**src/rtl/reset_run_ctrl.sv**
```systemverilog
// Reset sequencer and run watchdog: staggered per-channel reset release, then a
// counted run that ends on halt or timeout. Soft restart re-enters the hold phase.
module reset_run_ctrl #(
   parameter int unsigned RST_CYCLES     = 2,
   parameter int unsigned NUM_CH         = 1,
   parameter int unsigned STAGGER        = 0,
   parameter int unsigned TIMEOUT_CYCLES = 2000,
   parameter int unsigned CNT_W          = 32
) (
   input  logic              clk,
   input  logic              rst,
   input  logic              halt_i,
   input  logic              restart_i,
   output logic [NUM_CH-1:0] core_rst,
   output logic              running,
   output logic              done,
   output logic              timeout,
   output logic [CNT_W-1:0]  cycle_cnt
);

   localparam int unsigned LAST  = RST_CYCLES + (NUM_CH - 1) * STAGGER;
   localparam int unsigned SEQ_W = $clog2(LAST + 1);

   typedef enum logic [2:0] {StHold, StRelease, StRun, StDone, StTout} state_e;

   state_e            state_q, state_d;
   logic [SEQ_W-1:0]  seq_q, seq_d, seq_inc;
   logic [NUM_CH-1:0] core_rst_q, core_rst_d;
   logic              running_q, running_d;
   logic              done_q, done_d;
   logic              timeout_q, timeout_d;
   logic [CNT_W-1:0]  cnt_q, cnt_d, cnt_sat;
   logic [63:0]       cnt_inc64;
   logic              tout_hit;

   always_comb begin
      state_d    = state_q;
      seq_d      = seq_q;
      core_rst_d = core_rst_q;
      running_d  = running_q;
      done_d     = done_q;
      timeout_d  = timeout_q;
      cnt_d      = cnt_q;

      seq_inc   = seq_q + SEQ_W'(1);
      cnt_sat   = (&cnt_q) ? cnt_q : cnt_q + CNT_W'(1);
      // Timeout compares the unsaturated increment so a wide limit never aliases.
      cnt_inc64 = 64'(cnt_q) + 64'd1;
      tout_hit  = (TIMEOUT_CYCLES != 0) && (cnt_inc64 == 64'(TIMEOUT_CYCLES));

      unique case (state_q)
         StHold, StRelease: begin
            seq_d = seq_inc;
            for (int unsigned i = 0; i < NUM_CH; i++) begin
               if (seq_inc == SEQ_W'(RST_CYCLES + i * STAGGER)) core_rst_d[i] = 1'b0;
            end
            if (seq_inc == SEQ_W'(LAST)) begin
               state_d   = StRun;
               running_d = 1'b1;
               cnt_d     = '0;
            end else if (seq_inc >= SEQ_W'(RST_CYCLES)) begin
               state_d = StRelease;
            end
         end
         StRun: begin
            cnt_d = cnt_sat;
            if (halt_i) begin
               state_d   = StDone;
               running_d = 1'b0;
               done_d    = 1'b1;
            end else if (tout_hit) begin
               state_d   = StTout;
               running_d = 1'b0;
               timeout_d = 1'b1;
            end
         end
         default: ;
      endcase

      // Soft restart behaves as a synchronous reset; in hold it just extends the hold.
      if (restart_i) begin
         state_d    = StHold;
         seq_d      = '0;
         core_rst_d = '1;
         running_d  = 1'b0;
         done_d     = 1'b0;
         timeout_d  = 1'b0;
         cnt_d      = '0;
      end
   end

   always_ff @(posedge clk) begin
      if (rst) begin
         state_q    <= StHold;
         seq_q      <= '0;
         core_rst_q <= '1;
         running_q  <= 1'b0;
         done_q     <= 1'b0;
         timeout_q  <= 1'b0;
         cnt_q      <= '0;
      end else begin
         state_q    <= state_d;
         seq_q      <= seq_d;
         core_rst_q <= core_rst_d;
         running_q  <= running_d;
         done_q     <= done_d;
         timeout_q  <= timeout_d;
         cnt_q      <= cnt_d;
      end
   end

   assign core_rst  = core_rst_q;
   assign running   = running_q;
   assign done      = done_q;
   assign timeout   = timeout_q;
   assign cycle_cnt = cnt_q;

endmodule

```
**config.mk**
```make
export PLATFORM = asap7
export DESIGN_NAME = reset_run_ctrl
export DESIGN_NICKNAME = d
export VERILOG_FILES = /design/src/rtl/reset_run_ctrl.sv
export SDC_FILE = /design/constraint.sdc
export NUM_CORES = 1
export LEC_CHECK = 0
export BUFFER_PORTS_ARGS = -buffer_cell BUFx2_ASAP7_75t_R
export CORE_MARGIN = 1
export CORE_UTILIZATION = 30
export CORNER = TC
export DETAILED_ROUTE_END_ITERATION = 16
export PLACE_DENSITY = 0.54
export SETUP_SLACK_MARGIN = 15.0
export SYNTH_ARGS = -nofsm -noshare
export SYNTH_HDL_FRONTEND = slang
export SYNTH_SLANG_ARGS = --single-unit
```
**constraint.sdc**
```tcl
# times in ps, capacitances in fF
create_clock -name clk -period 474 [get_ports clk]
set_clock_uncertainty 10 [all_clocks]
set_input_delay 94.8 -clock clk [delete_from_list [all_inputs] [get_ports clk]]
set_output_delay 94.8 -clock clk [all_outputs]
set_load 10 [all_outputs]
```
**asap7_excerpts/config.mk**
```make
# From asap7/config.mk (excerpt)
# The design's config.mk overrides what is set with ?=.
export DONT_USE_CELLS          = *x1p*_ASAP7* *xp*_ASAP7*
export DONT_USE_CELLS          += SDF* ICG*
export MIN_ROUTING_LAYER       ?= M2
export MIN_CLK_ROUTING_LAYER   ?= M4
export MAX_ROUTING_LAYER       ?= M7
```
**asap7_excerpts/tech.lef**
```lef
# From asap7/lef/asap7_tech_1x_201209.lef (excerpt)
LAYER M2
  TYPE ROUTING ;
  DIRECTION HORIZONTAL ;
  WIDTH 0.018 ;
  PITCH 0.045 0.036 ;
END M2
LAYER M3
  TYPE ROUTING ;
  DIRECTION VERTICAL ;
  PITCH 0.036 ;
  WIDTH 0.018 ;
END M3
LAYER M4
  TYPE ROUTING ;
  DIRECTION HORIZONTAL ;
  PITCH 0.048 ;
  WIDTH 0.024 ;
END M4
LAYER M5
  TYPE ROUTING ;
  DIRECTION VERTICAL ;
  PITCH 0.048 ;
  WIDTH 0.024 ;
END M5
LAYER M6
  TYPE ROUTING ;
  DIRECTION HORIZONTAL ;
  PITCH 0.064 ;
  WIDTH 0.032 ;
END M6
LAYER M7
  TYPE ROUTING ;
  DIRECTION VERTICAL ;
  PITCH 0.064 ;
  WIDTH 0.032 ;
  TYPE ROUTING ;
  DIRECTION VERTICAL ;
END M7
# From asap7/lef/asap7sc7p5t_28_R_1x_220121a.lef (excerpt)
SITE asap7sc7p5t
  CLASS CORE ;
  SIZE 0.054 BY 0.270 ;
END asap7sc7p5t
```
**asap7_excerpts/setRC.tcl**
```tcl
# From asap7/setRC.tcl (excerpt)
# kohm/um and fF/um, for estimates until the routed wires are extracted.
set_layer_rc -layer M2 -resistance 4.62311E-02 -capacitance 1.84542E-01
set_layer_rc -layer M3 -resistance 3.63251E-02 -capacitance 1.53955E-01
set_layer_rc -layer M4 -resistance 2.03083E-02 -capacitance 1.89434E-01
set_layer_rc -layer M5 -resistance 1.93005E-02 -capacitance 1.71593E-01
set_layer_rc -layer M6 -resistance 1.18619E-02 -capacitance 1.76146E-01
set_layer_rc -layer M7 -resistance 1.25311E-02 -capacitance 1.47030E-01
set_wire_rc -signal -resistance 3.23151E-02 -capacitance 1.73323E-01
set_wire_rc -clock -resistance 5.13971E-02 -capacitance 1.44549E-01
```
**asap7_excerpts/cells.lib**
```liberty
/* An excerpt, not the whole library; the values are those that the flow read. Cells: for some kinds
   of gate, the type with the most instances after synthesis (run 1). Some cells of the worst setup
   path after synthesis (run 1) are included. Some of that path's arcs have their delay table, with
   only the index points near the path's slews and loads. Units and nominal conditions, the same in
   each file, are given once. Everything else is left out. */
/* asap7/lib/NLDM/asap7sc7p5t_AO_RVT_TT_nldm_211120.lib.gz */
library (asap7sc7p5t_AO_RVT_TT_nldm_211120) {
  delay_model : table_lookup;
  capacitive_load_unit (1,ff);
  leakage_power_unit : "1pW";
  time_unit : "1ps";
  voltage_unit : "1V";
  input_threshold_pct_fall : 50;
  input_threshold_pct_rise : 50;
  nom_temperature : 25;
  nom_voltage : 0.7;
  output_threshold_pct_fall : 50;
  output_threshold_pct_rise : 50;
  slew_lower_threshold_pct_fall : 10;
  slew_lower_threshold_pct_rise : 10;
  slew_upper_threshold_pct_fall : 90;
  slew_upper_threshold_pct_rise : 90;
  operating_conditions (PVT_0P7V_25C) {
    process : 1;
    temperature : 25;
    voltage : 0.7;
  }
  lu_table_template (delay_template_7x7_x1) {
    variable_1 : input_net_transition;
    variable_2 : total_output_net_capacitance;
  }
  cell (AOI21x1_ASAP7_75t_R) {
    area : 0.11664;
    pin (Y) {
      direction : output;
      function : "(!A1 * !B) + (!A2 * !B)";
      timing () {
        related_pin : "A2";
        timing_sense : negative_unate;
        timing_type : combinational;
        cell_rise (delay_template_7x7_x1) {
          index_1 ("20, 40, 80");
          index_2 ("0.36, 0.72");
          values ( \
            "12.4691, 14.1163", \
            "15.6743, 17.6764", \
            "20.0445, 22.7222" \
          );
        }
      }
    }
    pin (A1) {
      direction : input;
      capacitance : 1.11252;
    }
    pin (A2) {
      direction : input;
      capacitance : 0.963289;
    }
    pin (B) {
      direction : input;
      capacitance : 1.13437;
    }
  }
}
/* asap7/lib/NLDM/asap7sc7p5t_INVBUF_RVT_TT_nldm_220122.lib.gz */
library (asap7sc7p5t_INVBUF_RVT_TT_nldm_211120) {
  lu_table_template (delay_template_7x7_x1) {
    variable_1 : input_net_transition;
    variable_2 : total_output_net_capacitance;
  }
  cell (BUFx3_ASAP7_75t_R) {
    area : 0.08748;
    pin (Y) {
      direction : output;
      function : "A";
      timing () {
        related_pin : "A";
        timing_sense : positive_unate;
        timing_type : combinational;
        cell_fall (delay_template_7x7_x1) {
          index_1 ("20, 40");
          index_2 ("5.76, 11.52, 23.04");
          values ( \
            "27.9728, 34.4761, 47.1618", \
            "34.4179, 41.1153, 53.6814" \
          );
        }
      }
    }
    pin (A) {
      direction : input;
      capacitance : 0.62959;
    }
  }
  cell (INVx1_ASAP7_75t_R) {
    area : 0.04374;
    leakage_power () {
      value : 51.1588;
    }
    pin (Y) {
      direction : output;
      function : "!A";
    }
    pin (A) {
      direction : input;
      capacitance : 0.619928;
    }
  }
}
/* asap7/lib/NLDM/asap7sc7p5t_SEQ_RVT_TT_nldm_220123.lib */
library (asap7sc7p5t_SEQ_RVT_TT_nldm_220123) {
  lu_table_template (delay_template_7x7) {
    variable_1 : input_net_transition;
    variable_2 : total_output_net_capacitance;
  }
  cell (DFFHQNx1_ASAP7_75t_R) {
    area : 0.2916;
    leakage_power () {
      value : 229.737;
    }
    pin (QN) {
      direction : output;
      function : "IQN";
      timing () {
        related_pin : "CLK";
        timing_sense : non_unate;
        timing_type : rising_edge;
        cell_fall (delay_template_7x7) {
          index_1 ("5, 10");
          index_2 ("1.44, 2.88, 5.76");
          values ( \
            "50.6291, 58.9449, 71.3712", \
            "52.3665, 60.6831, 73.1098" \
          );
        }
      }
    }
    pin (CLK) {
      direction : input;
      capacitance : 0.474736;
    }
    pin (D) {
      direction : input;
      capacitance : 0.558822;
    }
    ff (IQN,IQNN) {
      clocked_on : "CLK";
      next_state : "!D";
    }
  }
}
/* asap7/lib/NLDM/asap7sc7p5t_SIMPLE_RVT_TT_nldm_211120.lib.gz */
library (asap7sc7p5t_SIMPLE_RVT_TT_nldm_211120) {
  lu_table_template (delay_template_7x7_x1) {
    variable_1 : input_net_transition;
    variable_2 : total_output_net_capacitance;
  }
  cell (AND2x2_ASAP7_75t_R) {
    area : 0.08748;
    pin (Y) {
      direction : output;
      function : "(A * B)";
      timing () {
        related_pin : "B";
        timing_sense : positive_unate;
        timing_type : combinational;
        cell_fall (delay_template_7x7_x1) {
          index_1 ("10, 20, 40");
          index_2 ("1.44, 2.88");
          values ( \
            "20.6979, 23.8095", \
            "24.3725, 27.4639", \
            "30.8326, 34.0313" \
          );
        }
      }
    }
    pin (A) {
      direction : input;
      capacitance : 0.483326;
    }
    pin (B) {
      direction : input;
      capacitance : 0.526322;
    }
  }
  cell (OR3x1_ASAP7_75t_R) {
    area : 0.08748;
    leakage_power () {
      value : 98.7865;
    }
    pin (Y) {
      direction : output;
      function : "(A) + (B) + (C)";
    }
    pin (A) {
      direction : input;
      capacitance : 0.591509;
    }
    pin (B) {
      direction : input;
      capacitance : 0.553062;
    }
    pin (C) {
      direction : input;
      capacitance : 0.553348;
    }
  }
  cell (OR4x1_ASAP7_75t_R) {
    area : 0.10206;
    pin (Y) {
      direction : output;
      function : "(A) + (B) + (C) + (D)";
      timing () {
        related_pin : "D";
        timing_sense : positive_unate;
        timing_type : combinational;
        cell_fall (delay_template_7x7_x1) {
          index_1 ("5, 10, 20");
          index_2 ("0.72, 1.44, 2.88, 5.76");
          values ( \
            "36.674, 40.7448, 47.3437, 58.3922", \
            "37.6846, 41.7428, 48.3407, 59.393", \
            "39.549, 43.6281, 50.2253, 61.2706" \
          );
        }
      }
    }
    pin (A) {
      direction : input;
      capacitance : 0.596175;
    }
    pin (B) {
      direction : input;
      capacitance : 0.551855;
    }
    pin (C) {
      direction : input;
      capacitance : 0.547777;
    }
    pin (D) {
      direction : input;
      capacitance : 0.567232;
    }
  }
  cell (OR5x1_ASAP7_75t_R) {
    area : 0.11664;
    pin (Y) {
      direction : output;
      function : "(A) + (B) + (C) + (D) + (E)";
      timing () {
        related_pin : "C";
        timing_sense : positive_unate;
        timing_type : combinational;
        cell_fall (delay_template_7x7_x1) {
          index_1 ("5, 10, 20, 40, 80");
          index_2 ("0.72, 1.44, 2.88");
          values ( \
            "43.0348, 47.5751, 54.8242", \
            "44.1317, 48.6544, 55.9246", \
            "46.1618, 50.6988, 57.9767", \
            "50.0224, 54.5835, 61.8386", \
            "56.4011, 61.1034, 68.5777" \
          );
        }
      }
    }
    pin (A) {
      direction : input;
      capacitance : 0.516661;
    }
    pin (B) {
      direction : input;
      capacitance : 0.469667;
    }
    pin (C) {
      direction : input;
      capacitance : 0.468006;
    }
    pin (D) {
      direction : input;
      capacitance : 0.468636;
    }
    pin (E) {
      direction : input;
      capacitance : 0.505944;
    }
  }
}
```
# == Word-level counts from Yosys, hierarchy flattened ==
# Index checks and enable logic that the tools add are counted.
# word_totals
regBits,41
output_inout_bits,36
# classes
n_addsub,3
bitwise_logic,1
n_reduce_logical,11
eq_ne,8
mux,12
n_lt_le_gt_ge,1
# ops
cell,count
32-bit 2-to-1 mux,2
32-bit case mux with 2 select lines,1
"32-bit by 1-bit adder with 33-bit output, second input constant",1
"33-bit by 11-bit == test with 1-bit output, second input constant",1
"32-bit by 1-bit adder with 32-bit output, second input constant",1
32-bit AND reduction,1
3-bit 2-to-1 mux,4
3-bit AND reduction,4
"3-bit != test, second input constant",2
3-bit case mux with 2 select lines,1
"2-bit != test, second input constant",2
2-bit AND reduction,2
2-bit OR reduction,2
"3-bit by 1-bit == test with 1-bit output, second input constant",1
"3-bit by 2-bit == test with 1-bit output, second input constant",1
3-bit zero test,1
1-bit 2-to-1 mux,3
"2-bit by 1-bit adder with 2-bit output, second input constant",1
"2-bit == test, second input constant",1
"2-bit greater-or-equal comparator, second input constant",1
1-bit case mux with 2 select lines,1
2-bit nonzero test,1
1-bit NOT,1

# == Longest topological paths before layout ==
# Gate-level depths: netlist (run 1).
# logic_depth
depth_word,5
mapped_depth,10
depth_no_buf,8

# == Worst setup path before layout (run 1) ==
# No wires, ideal clock.
# synth_path
path_kind,reg-to-reg
from,"register cnt_q[2], in the netlist cycle_cnt[2]"
to,register state_q[2]
path_stages_with_launch,10
arrival_time_ps,401.6
path_buffers,1
setup_slack_ps,40.9
setup_ps,21.5
cell_sequence,DFFHQNx1 > OR5x1 > BUFx3 > OR4x1 > AND2x2 > OR5x1 > OR4x1 > OR5x1 > OR3x1 > AOI21x1
# synth_between
elab_chain_len,4
# synth_lines
item,line,text
from (decl),32,"logic [CNT_W-1:0] cnt_q, cnt_d, cnt_sat;"
from (signal assigned),108,cnt_q <= cnt_d;
32-bit by 1-bit adder with 33-bit output,48,cnt_inc64 = 64'(cnt_q) + 64'd1;
33-bit by 11-bit == test with 1-bit output,49,tout_hit = (TIMEOUT_CYCLES != 0) && (cnt_inc64 == 64'(TIMEOUT_CYCLES));
3-bit != test (no source line),n/a,
3-bit AND reduction (no source line),n/a,
to (signal assigned),94,state_q <= StHold;
to (signal assigned),102,state_q <= state_d;
to (decl),26,"state_e state_q, state_d;"
# Every way passes these cells.
# A chain may end at the register's enable or synchronous reset.

# == Final worst setup path (run 1) ==
# Ends and elaborated chain as after synthesis.

# == Cells and area after synthesis (run 1), for the excerpt's cell types ==
# synth_cells_by_type
cell_type,count,total_area_um2
DFFHQNx1,41,11.956
INVx1,41,1.793
OR3x1,35,3.062
OR4x1,18,1.837
AOI21x1,16,1.866
AND2x2,13,1.137
OR5x1,6,0.700
BUFx3,1,0.087
other types (17),149,14.988
all cells,320,37.427

# == Worst setup path after synthesis (run 1), arc by arc ==
# No wires, ideal clock.
# synth_launch
path_kind,reg-to-reg
launch_clk_at_ps,0.0
# synth_arcs
cell_type,arc,edges,input_slew_ps,load_cap_fF,cell_delay_ps,out_arrival_ps
DFFHQNx1,CLK to QN,rise to fall,0.0,3.10,58.1,58.1
OR5x1,C to Y,fall to fall,36.3,1.73,55.4,113.5
BUFx3,A to Y,fall to fall,23.7,5.93,29.4,142.9
OR4x1,D to Y,fall to fall,18.1,1.54,43.7,186.6
AND2x2,B to Y,fall to fall,20.3,1.53,24.7,211.3
OR5x1,C to Y,fall to fall,11.1,0.57,43.4,254.7
OR4x1,D to Y,fall to fall,15.9,0.51,37.6,292.2
OR5x1,E to Y,fall to fall,12.5,2.59,57.4,349.6
OR3x1,C to Y,fall to fall,29.5,1.92,38.5,388.1
AOI21x1,A2 to Y,fall to rise,20.3,0.56,13.4,401.6
# synth_capture
arrival_time_ps,401.6
required_time_ps,442.5
setup_slack_ps,40.9

==> results.txt, run 1 <==
----------------------------------------------------
[Critical path]
  Sort of element at the end of the critical path ... register
  Kind of start point of the critical path ... register
  Highest fanout seen on the critical path ... 7
  Worst endpoint required time ... 507 ps
  Arrival time of the worst setup path ... 476 ps
  Category of the most critical setup path ... reg2reg

[Floorplan]
  Std-Cell Core Area ... 123.1 µm²
  DIE AREA ... 173.4 µm²
  Initial cell density of the core ... 0.3039
  Die height ... 13.17 µm
  Die extent in x ... 13.17 µm
  Number of placed I/O pins ... 40
  Number of rows created at floorplan ... 41

[STA]
  Slew headroom ... 0.5447
  Max frequency ... 2259 MHz
  Final min period ... 442.7 ps
  Crit path setup slack, layout ... 31.32 ps
  Unrepaired setup endpoints after global routing ... no
  Post-route clock period utilization ... 0.9339
  Final Max Slew Viols ... 0
  WHS ... 43.76 ps
  Slew at the pin with the worst max-slew slack ... 145.7 ps
  Final Hold Fails ... 0
  Setup-failing EPs final ... 0
  TNS Setup ... 0 ps

[Yosys]
  Number of cells produced by synthesis ... 320
  List of most frequent post-synthesis cells ... DFFHQNx1_ASAP7_75t_R, INVx1_ASAP7_75t_R, OR3x1_ASAP7_75t_R
  Post-Syn Nets ... 324
  Synthesized-area fraction occupied by ao, oa, aoi and oai cells ... 0.2185
  Most used flip-flop cell after synthesis ... DFFHQNx1_ASAP7_75t_R
  Number of distinct library cells after synthesis ... 25
  Yosys warning total ... 1
  Adder-cell area share of the yosys netlist ... 0
  Top cells by area, synth ... DFFHQNx1_ASAP7_75t_R, OR3x1_ASAP7_75t_R, OA21x2_ASAP7_75t_R, AOI21x1_ASAP7_75t_R, OR4x1_ASAP7_75t_R
  Number of storage elements in the synthesis netlist ... 41
  Combinational family with the most area after synthesis ... simple AND/OR/NAND/NOR gates
  Synth top area share ... 0.3194
  Area fraction in and, or, nand and nor cells after synthesis ... 0.3358
  Async set-reset flop share out of synthesis ... 0
  Synthesized area per cell ... 0.1170 µm²
  Post-Syn Area ... 37.43 µm²
  Sequential element share of the synthesized area ... 0.3194
  Area leader, netlist ... DFFHQNx1_ASAP7_75t_R
  Xor-xnor portion of the synthesized cell area ... 0.04285

[Cells and area]
  P&R area growth vs syn ... 15.43%
  Share of cells above drive strength 1 ... 0.3343
  Diode count ... 0
  Share of the core filled with cells ... 0.3508
  Cell area after layout ... 43.20 µm²
  # nets final ... 365

[Power and ir drop]
  Gate power share ... 0.115
  Internal power consumption ... 0.1358 mW
  Largest vdd supply drop ... 1.409 mV
  Leakage power figure ... 42.45 nW
  Cell area power density ... 4251 nW/µm²
  Switching Share ... 0.2605
  Power spent charging and discharging nets ... 0.04783 mW
  Clock share of power ... 0.320
  Fraction of power consumed by sequential logic ... 0.565

[Global route]
  Largest net degree at the start of global routing ... 23
  Total track usage ... 0.06092
  Wire length of the first global-routing pass ... 1383 µm
  Via count of the first global-routing pass ... 2751
  Grt ovf ... 0

[Clock network]
  Clock slew seen by the registers of the worst setup and hold paths ... 23 ps
  Clk buf depth ... 2
  Number of buffers inserted by post-CTS setup repair ... 0
  Sink Count ... 41
  Cts-stage hold buffer count ... 0
  CTS Root Buffer Type ... BUFx4_ASAP7_75t_R
  Number of H-tree levels ... 2
  Number of buffers added by the clock tree synthesis step ... 5
  Clock latency on the worst-skew pair ... 57 ps
  CTS tree ... done
  Post-cts repair resize count ... 0

[Placement]
  Last weighted congestion value of the routability-driven placer ... 0.6010
  Standard cell area after detailed placement ... 42.47 µm²
  PortBufs ... 39
  Detailed-placement wirelength estimate ... 646.7 µm
  Post-placement worst setup slack ... 38.13 ps

[Status]
  Run status ... finished, final reports clean

[Routing]
  DRC violation total after the first TritonRoute iteration ... 45
  Routed length per placed instance ... 1.984 µm
  Avg Vias per Cell ... 6.718
  DR pass1 iterations ... 4
  Routed via count ... 2983
  Final routed wirelength across all metal layers ... 881 µm
  Antenna-violating nets left ... 0
  Number of design rule violations left after detail routing ... 0

[Hold path]
  Min-Delay Path Class ... reg2reg

[Flow run]
  Number of maximum-capacitance constraint violations ... 0

----------------------------------------------------
-- cell usage in the layout (no fill, tap or decap) --
cell type / n
AND2x2_ASAP7_75t_R: 13
AND3x1_ASAP7_75t_R: 10
AND4x1_ASAP7_75t_R: 3
AO21x1_ASAP7_75t_R: 18
AO222x2_ASAP7_75t_R: 1
AO32x1_ASAP7_75t_R: 2
AOI21x1_ASAP7_75t_R: 16
BUFx2_ASAP7_75t_R: 42
BUFx3_ASAP7_75t_R: 13
BUFx4_ASAP7_75t_R: 5
DFFHQNx1_ASAP7_75t_R: 41
INVx1_ASAP7_75t_R: 41
NAND2x1_ASAP7_75t_R: 16
NAND3x1_ASAP7_75t_R: 4
NOR2x1_ASAP7_75t_R: 20
NOR3x1_ASAP7_75t_R: 1
OA211x2_ASAP7_75t_R: 6
OA21x2_ASAP7_75t_R: 22
OA31x2_ASAP7_75t_R: 1
OAI21x1_ASAP7_75t_R: 10
OR2x2_ASAP7_75t_R: 8
OR3x1_ASAP7_75t_R: 35
OR4x1_ASAP7_75t_R: 18
OR5x1_ASAP7_75t_R: 6
XNOR2x2_ASAP7_75t_R: 9
XOR2x2_ASAP7_75t_R: 1
-- logic make-up (layout without fill, tap and decap cells) --
family,Yosys count,after routing
AND/OR/NAND/NOR,134,134
XOR/XNOR,10,10
buffers and inverters,59,101
AO/OA/AOI/OAI,76,76
flip-flops,41,41
-- power groups by stage --
stage | combinational (mW) | clock [mW] | sequential, mW
3_5_place_dp | 0.0210 | 0 | 0.108
2_1_floorplan | 0.0185 | 0 | 0.108
6_report | 0.0211 | 0.0588 | 0.104
5_1_grt | 0.0221 | 0.0632 | 0.104
4_1_cts | 0.0211 | 0.0599 | 0.104
3_3_place_gp | 0.0211 | 0 | 0.108
-- through the flow --
step / power [mW] / std cells
floorplan: 0.1266 / 320
global placement: 0.1292 / 436
detailed placement: 0.1292 / 436
CTS: 0.1848 / 444
global route: 0.1891 / 444
finish: 0.1836 / 444
-- sequential cells by signal, indices dropped and copies added, names as in the netlist --
signal / count
core_rst: 1
seq_q: 2
done: 1
cycle_cnt: 32
running: 1
timeout: 1
state_q: 3
-- cell type report --
type	instances	area, µm²
fillers	631	79.94
multi-input cells	220	22.35
flip-flops and latches	41	11.96
repair buffers	52	3.980
well taps	82	2.391
inverters	41	1.793
clock buffers	8	0.7290
-- path summary, 6_finish.rpt --
path                start         end  slack (ps)  cells after the start
max          cycle_cnt[2]  state_q[2]          31                      8
min reg2reg          done        done          44                      1
min                  done        done          44                      1
max reg2reg  cycle_cnt[2]  state_q[2]          31                      8
-- worst max-delay path, cell delays in order (launching register included) --
cell,delay [ps]
DFFHQNx1_ASAP7_75t_R,68
OR5x1_ASAP7_75t_R,71
OR4x1_ASAP7_75t_R,67
NOR3x1_ASAP7_75t_R,36
XNOR2x2_ASAP7_75t_R,41
OR3x1_ASAP7_75t_R,28
OR5x1_ASAP7_75t_R,52
OR3x1_ASAP7_75t_R,41
AOI21x1_ASAP7_75t_R,14
-- metal layers --
| metal | global-route usage | share of wire | routed length (µm) | up-vias |
|---|---|---|---|---|
| M2 | 0.1463 | 0.44 | 385 | 1630 |
| M3 | 0.1208 | 0.48 | 423 | 144 |
| M4 | 0.01567 | 0.060 | 53 | 27 |
| M6 | 0 | 0 | 0 | 0 |
| M7 | 0 | 0 | 0 | - |
| M1 | - | - | - | 1182 |
| M5 | 0.01342 | 0.022 | 19 | 0 |
Power figures use the tool's default switching activity.
==> run 2: changes to the inputs <==
- clock period: 474 -> 500 ps (I/O delays scaled with it)
==> results.txt, run 2 (synthesis gave the netlist of run 1 again) <==
----------------------------------------------------
[Critical path]
  Kind of start point of the critical path ... register
  Category of cells accounting for the largest share of critical-path delay ... simple AND/OR/NAND/NOR gates
  Delay of the slowest cell on the worst path ... 85 ps
  Sort of element at the end of the critical path ... register
  Slowest-stage cell, CP ... OR5x1_ASAP7_75t_R
  Arrival time of the worst setup path ... 494 ps
  Category of the most critical setup path ... reg2reg
  Worst endpoint required time ... 533 ps
  Total buffers and inverters traversed by the critical path ... 0
  Cells traversed along the worst timing path ... OR5x1 > OR4x1 > NOR3x1 > XNOR2x2 > OR3x1 > OR5x1 > OR3x1 > AOI21x1
  Highest fanout seen on the critical path ... 12

[Routing]
  Routed length per placed instance ... 1.957 µm
  Routed via count ... 2976
  DRC violation total after the first TritonRoute iteration ... 54
  Antenna-violating nets left ... 0
  Final routed wirelength across all metal layers ... 859 µm
  DR pass1 iterations ... 2
  Number of design rule violations left after detail routing ... 0
  Avg Vias per Cell ... 6.779

[Power and ir drop]
  Largest vdd supply drop ... 1.509 mV
  Internal power consumption ... 0.1416 mW
  Final Total Pwr ... 0.1878 mW
  Power spent charging and discharging nets ... 0.04617 mW
  Gate power share ... 0.107
  Cell area power density ... 4365 nW/µm²
  Fraction of power consumed by sequential logic ... 0.524
  Switching Share ... 0.2458
  Leakage power figure ... 41.85 nW
  Clock share of power ... 0.369

[STA]
  Final min period ... 461.6 ps
  Slew headroom ... 0.5560
  Slew at the pin with the worst max-slew slack ... 142.1 ps
  Post-route clock period utilization ... 0.9233
  Max frequency ... 2166 MHz
  Unrepaired setup endpoints after global routing ... no
  Setup-failing EPs final ... 0
  WHS ... 44.03 ps
  Final Max Slew Viols ... 0
  TNS Setup ... 0 ps
  Final Hold Fails ... 0

[Clock network]
  CTS Root Buffer Type ... BUFx4_ASAP7_75t_R
  CTS tree ... done
  Clock latency on the worst-skew pair ... 57 ps
  Clock slew seen by the registers of the worst setup and hold paths ... 25 ps
  Cts-stage hold buffer count ... 0
  Clk buf depth ... 2
  Number of buffers inserted by post-CTS setup repair ... 0
  Number of H-tree levels ... 2
  Post-cts repair resize count ... 0
  Sink Count ... 41
  Number of buffers added by the clock tree synthesis step ... 5

[Global route]
  Grt ovf ... 0
  Via count of the first global-routing pass ... 2693
  Total track usage ... 0.05976
  Wire length of the first global-routing pass ... 1356 µm
  Largest net degree at the start of global routing ... 29

[Hold path]
  Min-Delay Path Class ... reg2reg

[Floorplan]
  Std-Cell Core Area ... 123.1 µm²
  Number of placed I/O pins ... 40
  Initial cell density of the core ... 0.3039
  Die extent in x ... 13.17 µm
  DIE AREA ... 173.4 µm²
  Number of rows created at floorplan ... 41
  Die height ... 13.17 µm

[Flow run]
  Number of maximum-capacitance constraint violations ... 0

[Cells and area]
  P&R area growth vs syn ... 14.96%
  Commonest non-fill, non-tap cells in the layout ... INVx1_ASAP7_75t_R, DFFHQNx1_ASAP7_75t_R, BUFx2_ASAP7_75t_R
  Share of cells above drive strength 1 ... 0.3249
  Flip-flop count of the largest register after layout ... 32
  Diode count ... 0
  Share of the core filled with cells ... 0.3494
  # nets final ... 360

[Placement]
  Detailed-placement wirelength estimate ... 629.5 µm
  PortBufs ... 39
  Last weighted congestion value of the routability-driven placer ... 0.5886

[Status]
  Run status ... finished, final reports clean

----------------------------------------------------
[run 2: changes by cell type in the layout (fill, tap and decap cells not counted), sizes merged]
| cell | previous run | this run |
|---|---|---|
| BUF | 60 | 55 |
[run 2: final timing paths]
kind	startpoint	end	slack (ps)	cells after the start
worst min-delay path	done	done	44	1
worst min register to register	done	done	44	1
worst max register to register	cycle_cnt[2]	state_q[2]	38	8
worst max-delay path	cycle_cnt[2]	state_q[2]	38	8
[run 2: routing by layer]
layer | vias to the layer above | GRT usage | wire, µm
M7 | - | 0 | 0
M6 | 0 | 0 | 0
M5 | 0 | 0.01107 | 15
M4 | 27 | 0.01385 | 53
M3 | 134 | 0.1210 | 422
M2 | 1643 | 0.1438 | 367
M1 | 1172 | - | -
[run 2: cell type report]
class                      instances  area, µm²
clock buffer                       8     0.9914
fill                             642      80.12
inverter                          41      1.793
multi-input combinational        220      22.35
sequential                        41      11.96
tap                               82      2.391
timing repair buffer              47      3.543
[run 2: power groups by stage]
stage / clock (mW) / combinational [mW] / sequential (mW)
floorplan: 0 / 0.0175 / 0.102
global placement: 0 / 0.0201 / 0.103
detailed placement: 0 / 0.0201 / 0.103
CTS: 0.0705 / 0.0202 / 0.0983
global route: 0.0735 / 0.0212 / 0.0984
finish: 0.0694 / 0.0201 / 0.0983
[run 2: worst reg2reg max path: cells and delay by family (launching register included)]
family / cells / stage delay [ps]
AND/OR/NAND/NOR: 6 / 313
flip-flops: 1 / 69
XOR/XNOR: 1 / 41
AO/OA/AOI/OAI: 1 / 15
[run 2: through the flow]
| stage | instances | instance area, µm² | setup WS (ps) |
|---|---|---|---|
| after global routing | 439 | 43.03 | 25.91 |
| after detailed placement | 431 | 42.03 | 46.29 |
| after CTS | 439 | 43.03 | 41.05 |
| after floorplan | 320 | 37.43 | 66.93 |
| after global placement | 431 | 42.03 | 50.90 |
| final | 439 | 43.03 | 38.35 |
==> run 3: changes to the inputs <==
- BUFFER_PORTS_ARGS: -buffer_cell BUFx2_ASAP7_75t_R -> unset
- DONT_BUFFER_PORTS: unset -> 1
- PLACE_DENSITY: 0.54 -> 0.51
==> results.txt, run 3 (synthesis gave the netlist of run 1 again) <==
----------------------------------------------------
[Status]
  Run status ... finished, final reports clean

[Power and ir drop]
  Fraction of power consumed by sequential logic ... 0.524
  Largest vdd supply drop ... 1.434 mV
  Cell area power density ... 4639 nW/µm²
  Gate power share ... 0.101
  Internal power consumption ... 0.1409 mW
  Power spent charging and discharging nets ... 0.04664 mW
  Leakage power figure ... 37.49 nW
  Clock share of power ... 0.375
  Switching Share ... 0.2486

[Critical path]
  Category of cells accounting for the largest share of critical-path delay ... simple AND/OR/NAND/NOR gates
  Delay of the slowest cell on the worst path ... 83 ps
  Arrival time of the worst setup path ... 506 ps
  Slowest-stage cell, CP ... OR5x1_ASAP7_75t_R
  Sort of element at the end of the critical path ... register
  Slack of the worst reg-to-reg path ... 27 ps
  Total buffers and inverters traversed by the critical path ... 0
  Instance count on the critical path ... 8
  Kind of start point of the critical path ... register
  Cells traversed along the worst timing path ... OR5x1 > OR3x1 > NOR2x1 > XNOR2x2 > OR3x1 > OR5x1 > OR3x1 > AOI21x1
  Worst endpoint required time ... 533 ps
  Highest fanout seen on the critical path ... 12
  Dominant cell type by count on the critical path ... OR3x1_ASAP7_75t_R
  Reg-to-Reg End ... state_q[2]
  Category of the most critical setup path ... reg2reg
  Beginning of the worst register-to-register path ... cycle_cnt[2]
  Depth of the most critical reg-to-reg path ... 8

[Clock network]
  Post-cts repair resize count ... 0
  CTS tree ... done
  CTS Root Buffer Type ... BUFx4_ASAP7_75t_R
  Number of H-tree levels ... 2
  Sink Count ... 41
  Clk buf depth ... 2
  Cts-stage hold buffer count ... 0
  Clock slew seen by the registers of the worst setup and hold paths ... 25 ps
  Clock latency on the worst-skew pair ... 57 ps
  Number of buffers inserted by post-CTS setup repair ... 0
  Number of buffers added by the clock tree synthesis step ... 5

[STA]
  Slew headroom ... 0.5451
  TNS Setup ... 0 ps
  Unrepaired setup endpoints after global routing ... no
  Max frequency ... 2113 MHz
  Final Max Slew Viols ... 0
  Post-route clock period utilization ... 0.9464
  Slew at the pin with the worst max-slew slack ... 145.6 ps
  Final min period ... 473.2 ps
  Final Hold Fails ... 0
  Setup-failing EPs final ... 0

[Flow run]
  Number of maximum-capacitance constraint violations ... 0

[Floorplan]
  Initial cell density of the core ... 0.3039
  Number of rows created at floorplan ... 41
  Number of placed I/O pins ... 40
  Std-Cell Core Area ... 123.1 µm²
  Die extent in x ... 13.17 µm
  Die height ... 13.17 µm
  DIE AREA ... 173.4 µm²

[Global route]
  Total track usage ... 0.06058
  Fraction of M4 tracks used by global routing ... 0.02703
  Grt ovf ... 0
  Via count of the first global-routing pass ... 2615
  Wire length of the first global-routing pass ... 1361 µm
  Largest net degree at the start of global routing ... 27
  M2 GRT Util ... 0.1354
  Global-route M3 utilization ... 0.1205
  GR peak layer ... M2

[Hold path]
  Worst Hold Depth ... 2
  Hold Path Sink ... done
  Hold path start ... halt_i
  Min-Delay Path Class ... in2reg

[Cells and area]
  Diode count ... 0
  Commonest non-fill, non-tap cells in the layout ... INVx1_ASAP7_75t_R, DFFHQNx1_ASAP7_75t_R, OR3x1_ASAP7_75t_R
  Flip-flop count of the largest register after layout ... 32
  P&R area growth vs syn ... 8.063%
  Share of the core filled with cells ... 0.3284
  # nets final ... 324
  Share of cells above drive strength 1 ... 0.2492

[Routing]
  Routed length on M2 ... 361 µm
  Antenna-violating nets left ... 0
  Wire length on M3 ... 410 µm
  Avg Vias per Cell ... 6.871
  Number of design rule violations left after detail routing ... 0
  DRC violation total after the first TritonRoute iteration ... 52
  Detailed-routed wire length on M4 ... 73 µm
  DR pass1 iterations ... 3
  Routed length per placed instance ... 2.141 µm
  Routed via count ... 2769
  Final routed wirelength across all metal layers ... 863 µm

[Placement]
  Detailed-placement wirelength estimate ... 630 µm
  PortBufs ... 0
  Last weighted congestion value of the routability-driven placer ... 0.5761

----------------------------------------------------
==> run 3: cell types whose count changed in the layout (fill, tap and decap cells not counted) <==
cell               previous run  this run
BUFx3_ASAP7_75t_R             8        11
BUFx2_ASAP7_75t_R            40         1
==> run 3: power by group through the flow <==
stage               logic, mW  clock network (mW)  registers [mW]
floorplan              0.0175                   0           0.102
global placement       0.0191                   0           0.103
detailed placement     0.0191                   0           0.103
CTS                    0.0191              0.0715          0.0983
global route           0.0201              0.0732          0.0984
finish                 0.0190              0.0703          0.0983
==> run 3: final cells by class <==
cell class	count	area [µm²]
Fill cell	588	82.70
Multi-Input combinational cell	220	22.35
Sequential cell	41	11.96
Tap cell	82	2.391
Inverter	41	1.793
Clock buffer	8	0.9914
Timing Repair Buffer	11	0.9623
==> run 3: metal layers <==
layer / vias to the layer above / part of all wire
M1: 1100 / -
M2: 1506 / 0.42
M3: 135 / 0.48
M7: - / 0
M5: 0 / 0.021
M4: 28 / 0.085
M6: 0 / 0
==> run 3: worst max path at each step <==
stage,slack (ps),start,to
after floorplan,67,cycle_cnt[2],state_q[2]
after global placement,42,cycle_cnt[2],timeout
after detailed placement,34,cycle_cnt[2],timeout
after CTS,31,cycle_cnt[2],timeout
after global routing,19,cycle_cnt[2],timeout
final,27,cycle_cnt[2],state_q[2]
==> run 3: metrics by stage <==
stage | total power, mW | worst slack, ps | instance area [µm²] | hold WS [ps] | instances
after CTS | 0.1889 | 30.60 | 40.44 | 42.40 | 403
after global routing | 0.1916 | 18.63 | 40.44 | 42.38 | 403
final | 0.1876 | 26.79 | 40.44 | 43.93 | 403
after floorplan | 0.1200 | 66.93 | 37.43 | 42.15 | 320
after global placement | 0.1217 | 41.96 | 39.45 | 43.81 | 395
after detailed placement | 0.1216 | 34.40 | 39.45 | 43.93 | 395
